`config.mk`:
```
export PLATFORM = asap7
export DESIGN_NAME = approx_add14_err_monitor
export DESIGN_NICKNAME = d
export VERILOG_FILES = /design/src/rtl/approx_add14_err_monitor.sv
export SDC_FILE = /design/constraint.sdc
export NUM_CORES = 1
export LEC_CHECK = 0
export ABC_AREA = 1
export BUFFER_PORTS_ARGS = -buffer_cell BUFx2_ASAP7_75t_R
export CAP_MARGIN = 20
export CORE_MARGIN = 1.5
export CORE_UTILIZATION = 50
export CORNER = TC
export CTS_CLUSTER_SIZE = 10
export DETAILED_ROUTE_END_ITERATION = 16
export PLACE_DENSITY = 0.77
export SYNTH_ARGS = -nofsm -noshare
export SYNTH_HDL_FRONTEND = slang
export SYNTH_SLANG_ARGS = --single-unit
```
`constraint.sdc`:
```
# times in ps, capacitances in fF
create_clock -name clk -period 430 [get_ports clk]
set_clock_uncertainty 20 [all_clocks]
set_input_delay 21.5 -clock clk [delete_from_list [all_inputs] [get_ports clk]]
set_output_delay 21.5 -clock clk [all_outputs]
set_load 0.5 [all_outputs]
```
`src/rtl/approx_add14_err_monitor.sv`:
```
// rtl/approx_add14_err_monitor.sv - windowed error-distance statistics for the 14-bit approximate adder
// Optional feature macro: APPROX_MON_BIAS_EN (signed bias accumulator; bias port tied to 0 when undefined)
module approx_add14_err_monitor #(
    parameter int WIN_LOG2 = 8
) (
    input  logic                    clk,
    input  logic                    rst_n,
    input  logic                    clear,
    input  logic                    in_valid,
    output logic                    in_ready,
    input  logic [13:0]             a,
    input  logic [13:0]             b,
    input  logic [14:0]             approx_sum,
    output logic                    out_valid,
    input  logic                    out_ready,
    output logic [15+WIN_LOG2-1:0]  ed_sum,
    output logic [14:0]             ed_mean,
    output logic [14:0]             ed_max,
    output logic [WIN_LOG2:0]       err_cnt,
    output logic [16+WIN_LOG2-1:0]  bias
);

    typedef enum logic {ACCUM, REPORT} state_t;

    // Counter value meaning "whole window accepted" (2^WIN_LOG2)
    localparam logic [WIN_LOG2:0] WIN_FULL = {1'b1, {WIN_LOG2{1'b0}}};

    state_t              state;
    state_t              state_next;
    logic [WIN_LOG2:0]   accepted;
    logic                accept;
    logic                absorb_last;
    logic                handshake;

    logic [14:0]         exact;
    logic [15:0]         diff;
    logic [15:0]         diff_abs;
    logic [14:0]         ed;

    logic                s1_valid;
    logic [14:0]         s1_ed;

    // Exact reference sum and signed/absolute error of the approximate result
    always_comb begin
        exact    = {1'b0, a} + {1'b0, b};
        diff     = {1'b0, approx_sum} - {1'b0, exact};
        diff_abs = diff[15] ? (16'd0 - diff) : diff;
        ed       = diff_abs[14:0];
    end

    assign in_ready    = (state == ACCUM) && (accepted < WIN_FULL);
    assign out_valid   = (state == REPORT);
    assign accept      = in_valid && in_ready;
    assign handshake   = (state == REPORT) && out_ready;
    // The last sample reaches S2 while the counter already reads a full window
    assign absorb_last = (state == ACCUM) && s1_valid && (accepted == WIN_FULL);

    // State register
    always_ff @(posedge clk or negedge rst_n) begin
        if (!rst_n) begin
            state <= ACCUM;
        end else begin
            state <= state_next;
        end
    end

    // Next-state logic; clear overrides both the report hold and the handshake
    always_comb begin
        state_next = state;
        if (clear) begin
            state_next = ACCUM;
        end else begin
            case (state)
                ACCUM:   if (absorb_last) state_next = REPORT;
                REPORT:  if (handshake)   state_next = ACCUM;
                default: state_next = ACCUM;
            endcase
        end
    end

    // Accepted-sample counter for the current window
    always_ff @(posedge clk or negedge rst_n) begin
        if (!rst_n) begin
            accepted <= '0;
        end else if (clear || handshake) begin
            accepted <= '0;
        end else if (accept) begin
            accepted <= accepted + (WIN_LOG2+1)'(1);
        end
    end

    // Stage 1: capture the error distance of each accepted sample
    always_ff @(posedge clk or negedge rst_n) begin
        if (!rst_n) begin
            s1_valid <= 1'b0;
            s1_ed    <= '0;
        end else begin
            s1_valid <= accept && !clear;
            if (accept) begin
                s1_ed <= ed;
            end
        end
    end

    // Stage 2: fold the registered error into the window accumulators
    always_ff @(posedge clk or negedge rst_n) begin
        if (!rst_n) begin
            ed_sum  <= '0;
            ed_max  <= '0;
            err_cnt <= '0;
        end else if (clear || handshake) begin
            ed_sum  <= '0;
            ed_max  <= '0;
            err_cnt <= '0;
        end else if (s1_valid && (state == ACCUM)) begin
            ed_sum  <= ed_sum + {{WIN_LOG2{1'b0}}, s1_ed};
            if (s1_ed > ed_max) begin
                ed_max <= s1_ed;
            end
            err_cnt <= err_cnt + {{WIN_LOG2{1'b0}}, (s1_ed != 15'd0)};
        end
    end

    // Truncating mean over the window: drop the WIN_LOG2 fraction bits
    assign ed_mean = ed_sum[WIN_LOG2 +: 15];

`ifdef APPROX_MON_BIAS_EN
    logic [15:0] s1_diff;

    // Stage 1 signed error, kept only when bias tracking is built
    always_ff @(posedge clk or negedge rst_n) begin
        if (!rst_n) begin
            s1_diff <= '0;
        end else if (accept) begin
            s1_diff <= diff;
        end
    end

    // Stage 2 signed bias accumulator (sign-extended difference)
    always_ff @(posedge clk or negedge rst_n) begin
        if (!rst_n) begin
            bias <= '0;
        end else if (clear || handshake) begin
            bias <= '0;
        end else if (s1_valid && (state == ACCUM)) begin
            bias <= bias + {{WIN_LOG2{s1_diff[15]}}, s1_diff};
        end
    end
`else
    assign bias = '0;
`endif

endmodule

```
==> results of run 1 <==
==> timing repair <==
item,CTS,global route
pin swaps,1,8
hold endpoints to repair,70,4
setup buffers,2,6
setup endpoints to repair,3,9
hold buffers,9,1
resized for setup,0,3
==> layout by cell type, fill, tap and decap left out, drive strengths merged, types with 24 or more instances in the layout <==
| cell | instances |
|---|---|
| TIELO | 24 |
| AO21 | 51 |
| INV | 155 |
| TIEHI | 73 |
| OAI21 | 38 |
| NAND2 | 63 |
| XOR2 | 39 |
| BUF | 206 |
| DFFASRHQN | 73 |
| AND3 | 27 |
| NOR2 | 69 |
| AOI21 | 34 |
==> worst max-delay path, cell delays in order, from the launching register on <==
cell and delay [ps]:
DFFASRHQNx1 66, INVx2 15, NAND2x2 15, FAx1 24
FAx1 28, INVx1 22, FAx1 33, NOR2x1 21
OR3x1 33, AND2x2 22, NAND2x1 11, AO21x2 25
NOR2x1 12, OAI21x1 16, BUFx3 20, XOR2x2 21
AO22x1 22
==> flip-flops by register name, summed over array words and instances, names as in the netlist <==
| name | flops |
|---|---|
| ed_sum | 23 |
| ed_max | 15 |
| s1_ed | 15 |
| accepted | 9 |
| err_cnt | 9 |
| out_valid | 1 |
| s1_valid | 1 |
==> layout make-up <==
cell class | instances | area share [%]
Sequential cell | 73 | 24.9
Multi-Input combinational cell | 462 | 46.9
Timing Repair Buffer | 195 | 14.0
Tap cell | 98 | 2.57
Tie cell | 97 | 3.82
Inverter | 150 | 6.24
Clock buffer | 11 | 1.17
Clock inverter | 5 | 0.407
==> through the flow <==
| stage | hold slack [ps] | cells | util, % |
|---|---|---|---|
| 2_1_floorplan | -19.7 | 842 | - |
| 3_3_place_gp | 25.4 | 1057 | 60.8 |
| 3_5_place_dp | 26.0 | 1057 | 60.8 |
| 4_1_cts | 3.31 | 1084 | 62.3 |
| 5_1_grt | 2.10 | 1091 | 62.7 |
| 6_report | 3.75 | 1091 | 62.7 |
==> cell families (layout without fill, tap and decap cells) <==
kind of cell             count (synthesis)  count (layout)  share of synthesized area (%)
XOR/XNOR                                59              59                           10.6
buffers and inverters                  210             361                           12.3
flip-flops                              73              73                           30.6
AND/OR/NAND/NOR                        221             221                           22.5
adder cells (fa/ha/maj)                 20              20                           4.28
AO/OA/AOI/OAI                          162             162                           19.7
other                                    2              97                         0.0966
==> per-layer routing <==
metal / vias up / wire length [um] / track usage, % / part of all wire [%]
M7: - / 0 / 0 / 0
M5: 0 / 78 / 2.34 / 4.6
M6: 0 / 0 / 0 / 0
M3: 315 / 833 / 16.5 / 49
M1: 2647 / - / - / -
M2: 3457 / 605 / 16.8 / 36
M4: 85 / 166 / 2.40 / 9.9
==> power groups by stage <==
stage	clock, mW	combinational (mW)	sequential [mW]
final	0.137	0.614	0.231
after global routing	0.145	0.648	0.234
after CTS	0.138	0.614	0.230
after detailed placement	0	0.610	0.235
after global placement	0	0.605	0.234
after floorplan	0	0.501	0.219
==> Yosys cell counts (3+ instances only) <==
cell type / count
NAND2x1: 62
XOR2x1: 5
AO22x1: 3
AO32x1: 9
FAx1: 17
AOI22x1: 3
AOI21x1: 34
OA211x2: 4
XNOR2x2: 15
DFFASRHQNx1: 73
AND3x1: 27
NAND3x1: 5
BUFx2: 56
NOR2x1: 69
OA21x2: 13
AND2x2: 23
OR2x2: 3
INVx1: 145
INVx2: 4
AND5x1: 3
XNOR2x1: 5
OR3x1: 20
AO21x1: 49
BUFx3: 4
NOR3x1: 3
OAI21x1: 38
AOI211x1: 3
XOR2x2: 34
==> worst paths after layout <==
path	from	to	slack, ps	cells after the start
setup / recovery	s1_ed[0]$_DFFE_PN0P_	ed_sum[12]$_DFFE_PN0P_	-16	16
hold / removal	approx_sum[0]	s1_ed[0]$_DFFE_PN0P_	4	4
setup reg to reg	s1_ed[0]$_DFFE_PN0P_	ed_sum[12]$_DFFE_PN0P_	-16	16
hold reg to reg	ed_max[5]$_DFFE_PN0P_	ed_max[5]$_DFFE_PN0P_	35	1
max in group asynchronous	rst_n	s1_ed[11]$_DFFE_PN0P_	314	4
min in group asynchronous	rst_n	ed_sum[22]$_DFFE_PN0P_	15	4
==> flow_summary.ini, run 1 <==
[status]
status = finished, violations left
violations = negative setup slack

[power]
powerDensity_nw_per_um2 = 8830
leakagePower_nw = 81.6
p_int_mw = 0.565
seq_power_share_pct = 23.5
combPwrFrac_pct = 62.6
switching_power_mw = 0.417
clkPwrFrac_pct = 13.9
switching_share_pct = 42.5
total_power_mw = 0.982
peakVddDrop_mv = 2.80

[detailed_routing]
wire_per_inst_um = 1.54
wirelength_mm = 1.68
via_count = 6504
firstDrtPassIters = 4
drc = 0
drtAntennaViolNets = 0
drt-initial-drc-count = 132
via_per_inst = 5.96

[yosys]
ys_seq_elements = 73
syn_inst = 747
yosysSeqAreaShare_pct = 30.6
async_flop_share_pct = 100
synth_ff_type = DFFASRHQNx1
synth_top_cell_by_area = DFFASRHQNx1
yosysWarningCount = 1
synth_cell_types = 41
netlist.area_leader.share_pct = 30.6
synthTopCellsByArea = DFFASRHQNx1, INVx1, NOR2x1, XOR2x2, NAND2x1
netlist_area_um2 = 90.5
syn_area_per_cell_um2 = 0.121

[sta]
tightest_slew_ps = 232
setup-tns-final_ps = -44.5
fmax_mhz = 2240
final_max_slew_viol_count = 0
max_slew_margin_pct = 27.4
layout_setup_ws_ps = -15.9
finalHoldViolCount = 0
setup_violations = 3
grt_setup_unrepaired = true
timing.final.crit_share_pct = 104
min_period_ps = 446

[floorplan]
coreArea_um2 = 177
start_util_pct = 51.1
die_area_um2 = 271
dieWidth_um = 16.5
pin_count = 136
die_y_um = 16.5
rows = 49

[critical_path]
path_class = reg2reg
cp.arrival_ps = 472
critPathMaxFanout = 2
setup.worst_path.start_class = flop
cp-end-kind = flop
required_ps = 456

[placement]
place_ws_ps = -31.4
gp_congestion = 0.547
port_buffers = 111
dp_hpwl_mm = 1.42
place_area_um2 = 108

[clock_tree]
h-tree-depth = 3
cts_buffer_depth = 2
cts_tree = done
ctsRootBufferMaster = BUFx4
clk_latency_ps = 64
cts.sinks = 73
cts_buffers = 9
clk_pin_slew_ps = 24

[cells_and_area]
area_growth_pct = 22.8
multi_input_area_um2 = 52.2
fin_area_um2 = 111
seqCellArea_um2 = 27.7
diodes = 0
nFillCells = 987
nets = 1053
layout-drive-gt1-share_pct = 33.4

[global_routing]
grt_util_all_layers_pct = 7.82
grt_pass1_vias = 6370
grt_max_degree = 74
grt.overflow.total = 0
grt_pass1_wl_mm = 2.81

[worst_hold_path]
hold_path.class = in2reg

[run]
max-cap-violations = 0
Power figures use the tool's default switching activity.
==> inputs of run 2 (changes only) <==
--- a/config.mk
+++ b/config.mk
@@ -6,14 +6,14 @@
 export NUM_CORES = 1
 export LEC_CHECK = 0
 export ABC_AREA = 1
-export BUFFER_PORTS_ARGS = -buffer_cell BUFx2_ASAP7_75t_R
+export BUFFER_PORTS_ARGS = -buffer_cell BUFx3_ASAP7_75t_R
 export CAP_MARGIN = 20
 export CORE_MARGIN = 1.5
-export CORE_UTILIZATION = 50
+export CORE_UTILIZATION = 52
 export CORNER = TC
 export CTS_CLUSTER_SIZE = 10
 export DETAILED_ROUTE_END_ITERATION = 16
-export PLACE_DENSITY = 0.77
+export PLACE_DENSITY = 0.8
 export SYNTH_ARGS = -nofsm -noshare
 export SYNTH_HDL_FRONTEND = slang
 export SYNTH_SLANG_ARGS = --single-unit
==> run 2 against run 1 <==
The run still ends with negative setup slack unresolved. Via count rose by 2.3%. Die area fell by 3.1%. Count of clock-buffer cells in the layout did not move. First-iteration DRC count rose by 20%. Fmax rose by 0.84%. Sequential cell count did not move. Critical endpoint is now ed_sum[14]$_DFFE_PN0P_.
==> flow_summary.ini, run 2 (synthesis results as in run 1) <==
[sta]
hold_ws_ps = 0.501
final_max_slew_viol_count = 0
timing.final.crit_share_pct = 103
layout_setup_ws_ps = -12.2
setup-tns-final_ps = -30.9
grt_setup_unrepaired = true
finalHoldViolCount = 0
setup_violations = 3
max_slew_margin_pct = 57.8
fmax_mhz = 2260
tightest_slew_ps = 135
min_period_ps = 442

[cells_and_area]
area_growth_pct = 24.2
nets = 1048
final_common_cell = BUFx3
layout-drive-gt1-share_pct = 33.1
stdcell_count = 1084
biggestRegsByFlops = ed_sum (23), ed_max (15), s1_ed (15)
layout.cells.most_common_list = BUFx3, INVx1, DFFASRHQNx1, TIEHIx1, NOR2x1
diodes = 0
seqCellArea_um2 = 27.7
regMostFlops = ed_sum
largest_register_ffs = 23
multi_input_area_um2 = 52.0
nFillCells = 929

[detailed_routing]
via_per_inst = 6.14
drt-initial-drc-count = 159
firstDrtPassIters = 4
drtAntennaViolNets = 0
wire_per_inst_um = 1.53
drc = 0
wirelength_mm = 1.66
via_count = 6656

[placement]
port_buffers = 111
dp.cells = 1053
gp_congestion = 0.553
dp_hpwl_mm = 1.39

[floorplan]
die_y_um = 16.2
pin_count = 136
start_util_pct = 53.0
die_area_um2 = 262
coreArea_um2 = 171
dieWidth_um = 16.2
rows = 48

[power]
leakagePower_nw = 86.2
peakVddDrop_mv = 3.33
powerDensity_nw_per_um2 = 8770

[critical_path]
required_ps = 456
cp.arrival_ps = 468
startpoint = s1_ed[0]$_DFFE_PN0P_
setup.worst_path.start_class = flop
timing.rr.start = s1_ed[0]$_DFFE_PN0P_
path_class = reg2reg
critPathMaxFanout = 2
cp-end-kind = flop

[clock_tree]
cts_tree = done
cts.sinks = 73
h-tree-depth = 3
ctsRootBufferMaster = BUFx4
clk_latency_ps = 64
clk_pin_slew_ps = 25
cts_buffers = 9
cts_buffer_depth = 2

[global_routing]
grt_pass1_vias = 6267
grt_max_degree = 74
m2_usage_pct = 17.4
grt_pass1_wl_mm = 2.82
use_m3_pct = 16.2
grt_util_all_layers_pct = 7.89
grt-busiest-layer = M2
grt.overflow.total = 0
use_m4_pct = 2.43

[run]
max-cap-violations = 0

[status]
violations = negative setup slack
status = finished, violations left

[worst_hold_path]
hold_path.class = in2async
==> run 2: worst max-delay path, cell delays in order (launching register included) <==
cell	delay (ps)
DFFASRHQNx1	65
INVx2	15
NAND2x2	14
FAx1	23
FAx1	28
INVx1	22
FAx1	33
NOR2x1	21
OR3x1	32
AND2x2	22
NAND2x1	12
AO21x2	25
NOR2x1	12
OAI21x1	16
OA21x2	25
XOR2x2	27
OAI21x1	11
==> run 2: area by class of cell <==
type                            instances  area share [%]
Clock inverter                          5           0.571
Inverter                              150            6.19
Timing Repair Buffer                  190            14.9
Sequential cell                        73            24.6
Clock buffer                           11            1.15
Tap cell                               96            2.49
Multi-Input combinational cell        462            46.3
Tie cell                               97            3.77
==> run 2: per-layer routing <==
layer / routed length [um] / share of wire [%]
M2: 602 / 36
M3: 829 / 50
M4: 159 / 9.6
M5: 67 / 4.0
M6: 0 / 0
M7: 0 / 0
==> run 2: path summary, 6_finish.rpt <==
path,slack [ps],cells after the start,to
min reg2reg,35,1,ed_max[8]$_DFFE_PN0P_
max,-12,16,ed_sum[14]$_DFFE_PN0P_
min in group clk,3,4,s1_ed[0]$_DFFE_PN0P_
min,0.5,5,err_cnt[8]$_DFFE_PN0P_
max reg2reg,-12,16,ed_sum[14]$_DFFE_PN0P_
max in group asynchronous,337,5,ed_sum[14]$_DFFE_PN0P_
==> run 2: what timing repair did <==
item                                   CTS  global route
setup endpoints to repair                4            10
pin swaps                                3             7
hold buffers                             9             1
setup buffers                            2             3
endpoints found under the hold margin   84             1
==> run 2: metrics by stage <==
| stage | total power [mW] | area, um^2 | worst slack (ps) | utilization [%] |
|---|---|---|---|---|
| global placement | 0.844 | 109 | -21.2 | 63.9 |
| floorplan | 0.720 | 95.3 | -35.7 | - |
| global route | 1.03 | 112 | -33.9 | 65.8 |
| finish | 0.986 | 112 | -12.2 | 65.8 |
| detailed placement | 0.850 | 109 | -28.9 | 63.9 |
| CTS | 0.988 | 112 | -14.6 | 65.6 |
==> run 2: report_power, final <==
part	total [mW]	internal [mW]	switching, mW
sequential	0.229	0.185	0.0441
combinational	0.620	0.324	0.296
clock	0.137	0.0610	0.0761
==> inputs of run 3 (changes only) <==
--- a/config.mk
+++ b/config.mk
@@ -14,6 +14,7 @@
 export CTS_CLUSTER_SIZE = 10
 export DETAILED_ROUTE_END_ITERATION = 16
 export PLACE_DENSITY = 0.8
+export RECOVER_POWER = 25
 export SYNTH_ARGS = -nofsm -noshare
 export SYNTH_HDL_FRONTEND = slang
 export SYNTH_SLANG_ARGS = --single-unit
==> run 3 against run 2 <==
The run ends with max-slew violations, negative setup slack unresolved. Die area stayed put. Non-clock buffer count unchanged. Critical path depth did not move. Final area is 0.10% lower. Global-route usage did not move. Sequential cell count stayed put. Via count about the same. Routed wire length is the same. Setup slack about the same. Total power about the same. Sequential power about the same. Largest power group unchanged. Clock power barely moved. Largest cell class unchanged.
==> flow_summary.ini, run 3 (synthesis results as in run 1) <==
[placement]
dp_hpwl_mm = 1.39
gp_congestion = 0.553
port_buffers = 111
place_ws_ps = -28.9
dp.cells = 1053

[power]
total_power_mw = 0.986
powerDensity_nw_per_um2 = 8780
combPwrFrac_pct = 62.8
switching_power_mw = 0.416
clkPwrFrac_pct = 13.9
p_int_mw = 0.570
peakVddDrop_mv = 3.33
seq_power_share_pct = 23.3
switching_share_pct = 42.2
leakagePower_nw = 86.0

[critical_path]
crit_top_cell = FAx1
path_delay_family = simple AND/OR/NAND/NOR gates
crit_chain = INVx2 > NAND2x2 > FAx1 > FAx1 > INVx1 > FAx1 > NOR2x1 > OR3x1 > AND2x2 > NAND2x1 > AO21x2 > NOR2x1 > OAI21x1 > OA21x2 > XOR2x2 > OAI21x1
cp-end-kind = flop
cp.arrival_ps = 468
path_class = reg2reg
slowest_delay_ps = 65
critPathMaxFanout = 2
required_ps = 456
slowest_stage = DFFASRHQNx1
setup.worst_path.start_class = flop
path_buf_inv = 2

[sta]
tightest_slew_ps = 333
min_period_ps = 442
grt_setup_unrepaired = true
fmax_mhz = 2260
final_max_slew_viol_count = 52
timing.final.crit_share_pct = 103
setup_violations = 3
layout_setup_ws_ps = -12.2
finalHoldViolCount = 0
max_slew_margin_pct = -4.16
hold_ws_ps = 2.55

[cells_and_area]
final_common_cell = BUFx3
stdcell_count = 1084
nets = 1048
seqCellArea_um2 = 27.7
layout-drive-gt1-share_pct = 33.1
utilization_pct = 65.8
layout.cells.most_common_list = BUFx3, INVx1, DFFASRHQNx1, TIEHIx1, NOR2x1
largest_register_ffs = 23
multi_input_area_um2 = 52.0
diodes = 0
biggestRegsByFlops = ed_sum (23), ed_max (15), s1_ed (15)
regMostFlops = ed_sum
area_growth_pct = 24.0
nFillCells = 932

[detailed_routing]
drc = 0
via_count = 6657
drtAntennaViolNets = 0
wirelength_mm = 1.66
via_per_inst = 6.14
drt-initial-drc-count = 159
firstDrtPassIters = 4
wire_per_inst_um = 1.53

[clock_tree]
cts_buffers = 9
ctsRootBufferMaster = BUFx4
cts_tree = done
clk_latency_ps = 64
h-tree-depth = 3
clk_pin_slew_ps = 24
cts_buffer_depth = 2
cts.sinks = 73

[worst_hold_path]
hold_path.class = in2reg

[global_routing]
grt_pass1_wl_mm = 2.82
grt_util_all_layers_pct = 7.89
grt_max_degree = 74
grt.overflow.total = 0
grt_pass1_vias = 6267

[status]
status = finished, violations left
violations = max-slew violations, negative setup slack

[floorplan]
start_util_pct = 53.0
rows = 48
coreArea_um2 = 171
pin_count = 136
die_y_um = 16.2
die_area_um2 = 262
dieWidth_um = 16.2

[run]
max-cap-violations = 0
run 3: changes by cell type in the layout (fill, tap and decap cells not counted):
cell   before  now
BUFx3     177  176
BUFx8       2    1
BUFx2       9   11
run 3: worst min-delay path: cells and delay by family:
| family | cells | cell delay [ps] |
|---|---|---|
| buf+inv | 2 | 32 |
| fa+ha+maj | 1 | 25 |
| compound gates | 1 | 23 |
run 3: path summary, 6_finish.rpt:
check                                       from                endpoint  slack (ps)  depth (start not counted)
setup / recovery            s1_ed[0]$_DFFE_PN0P_  ed_sum[14]$_DFFE_PN0P_         -12                         16
hold / removal                     approx_sum[0]    s1_ed[0]$_DFFE_PN0P_           3                          4
setup reg to reg            s1_ed[0]$_DFFE_PN0P_  ed_sum[14]$_DFFE_PN0P_         -12                         16
hold reg to reg            ed_max[8]$_DFFE_PN0P_   ed_max[8]$_DFFE_PN0P_          35                          1
max in group asynchronous                  rst_n  ed_sum[14]$_DFFE_PN0P_         255                          5
min in group asynchronous                  rst_n  err_cnt[8]$_DFFE_PN0P_          57                          5
run 3: per-layer routing:
layer	track usage (%)	wire [um]	part of all wire (%)
M5	2.40	67	4.0
M2	17.4	602	36
M6	0	0	0
M4	2.43	159	9.6
M7	0	0	0
M3	16.2	830	50
run 3: power groups by stage:
stage                     combinational, mW  clock [mW]  sequential (mW)
after floorplan                       0.501           0            0.219
after global placement                0.611           0            0.233
after detailed placement              0.616           0            0.234
after CTS                             0.620       0.138            0.229
after global routing                  0.652       0.144            0.232
final                                 0.619       0.137            0.229
run 3: final cells by class:
class,count,area share (%)
tap,96,2.49
clock inverter,5,0.571
sequential,73,24.6
timing repair buffer,190,14.8
inverter,150,6.19
multi-input combinational,462,46.3
tie,97,3.78
clock buffer,11,1.16
run 3: stage by stage:
step | cell area [um^2] | setup TNS, ps
after floorplan | 95.3 | -274
after global placement | 109 | -186
after detailed placement | 109 | -261
after CTS | 112 | -37.1
after global routing | 112 | -140
final | 112 | -30.9
run 3: timing repair:
item	in CTS	in global routing
pin swaps	3	7
setup buffers	2	3
setup endpoints to repair	4	10
hold buffers	9	1
endpoints found under the hold margin	84	1
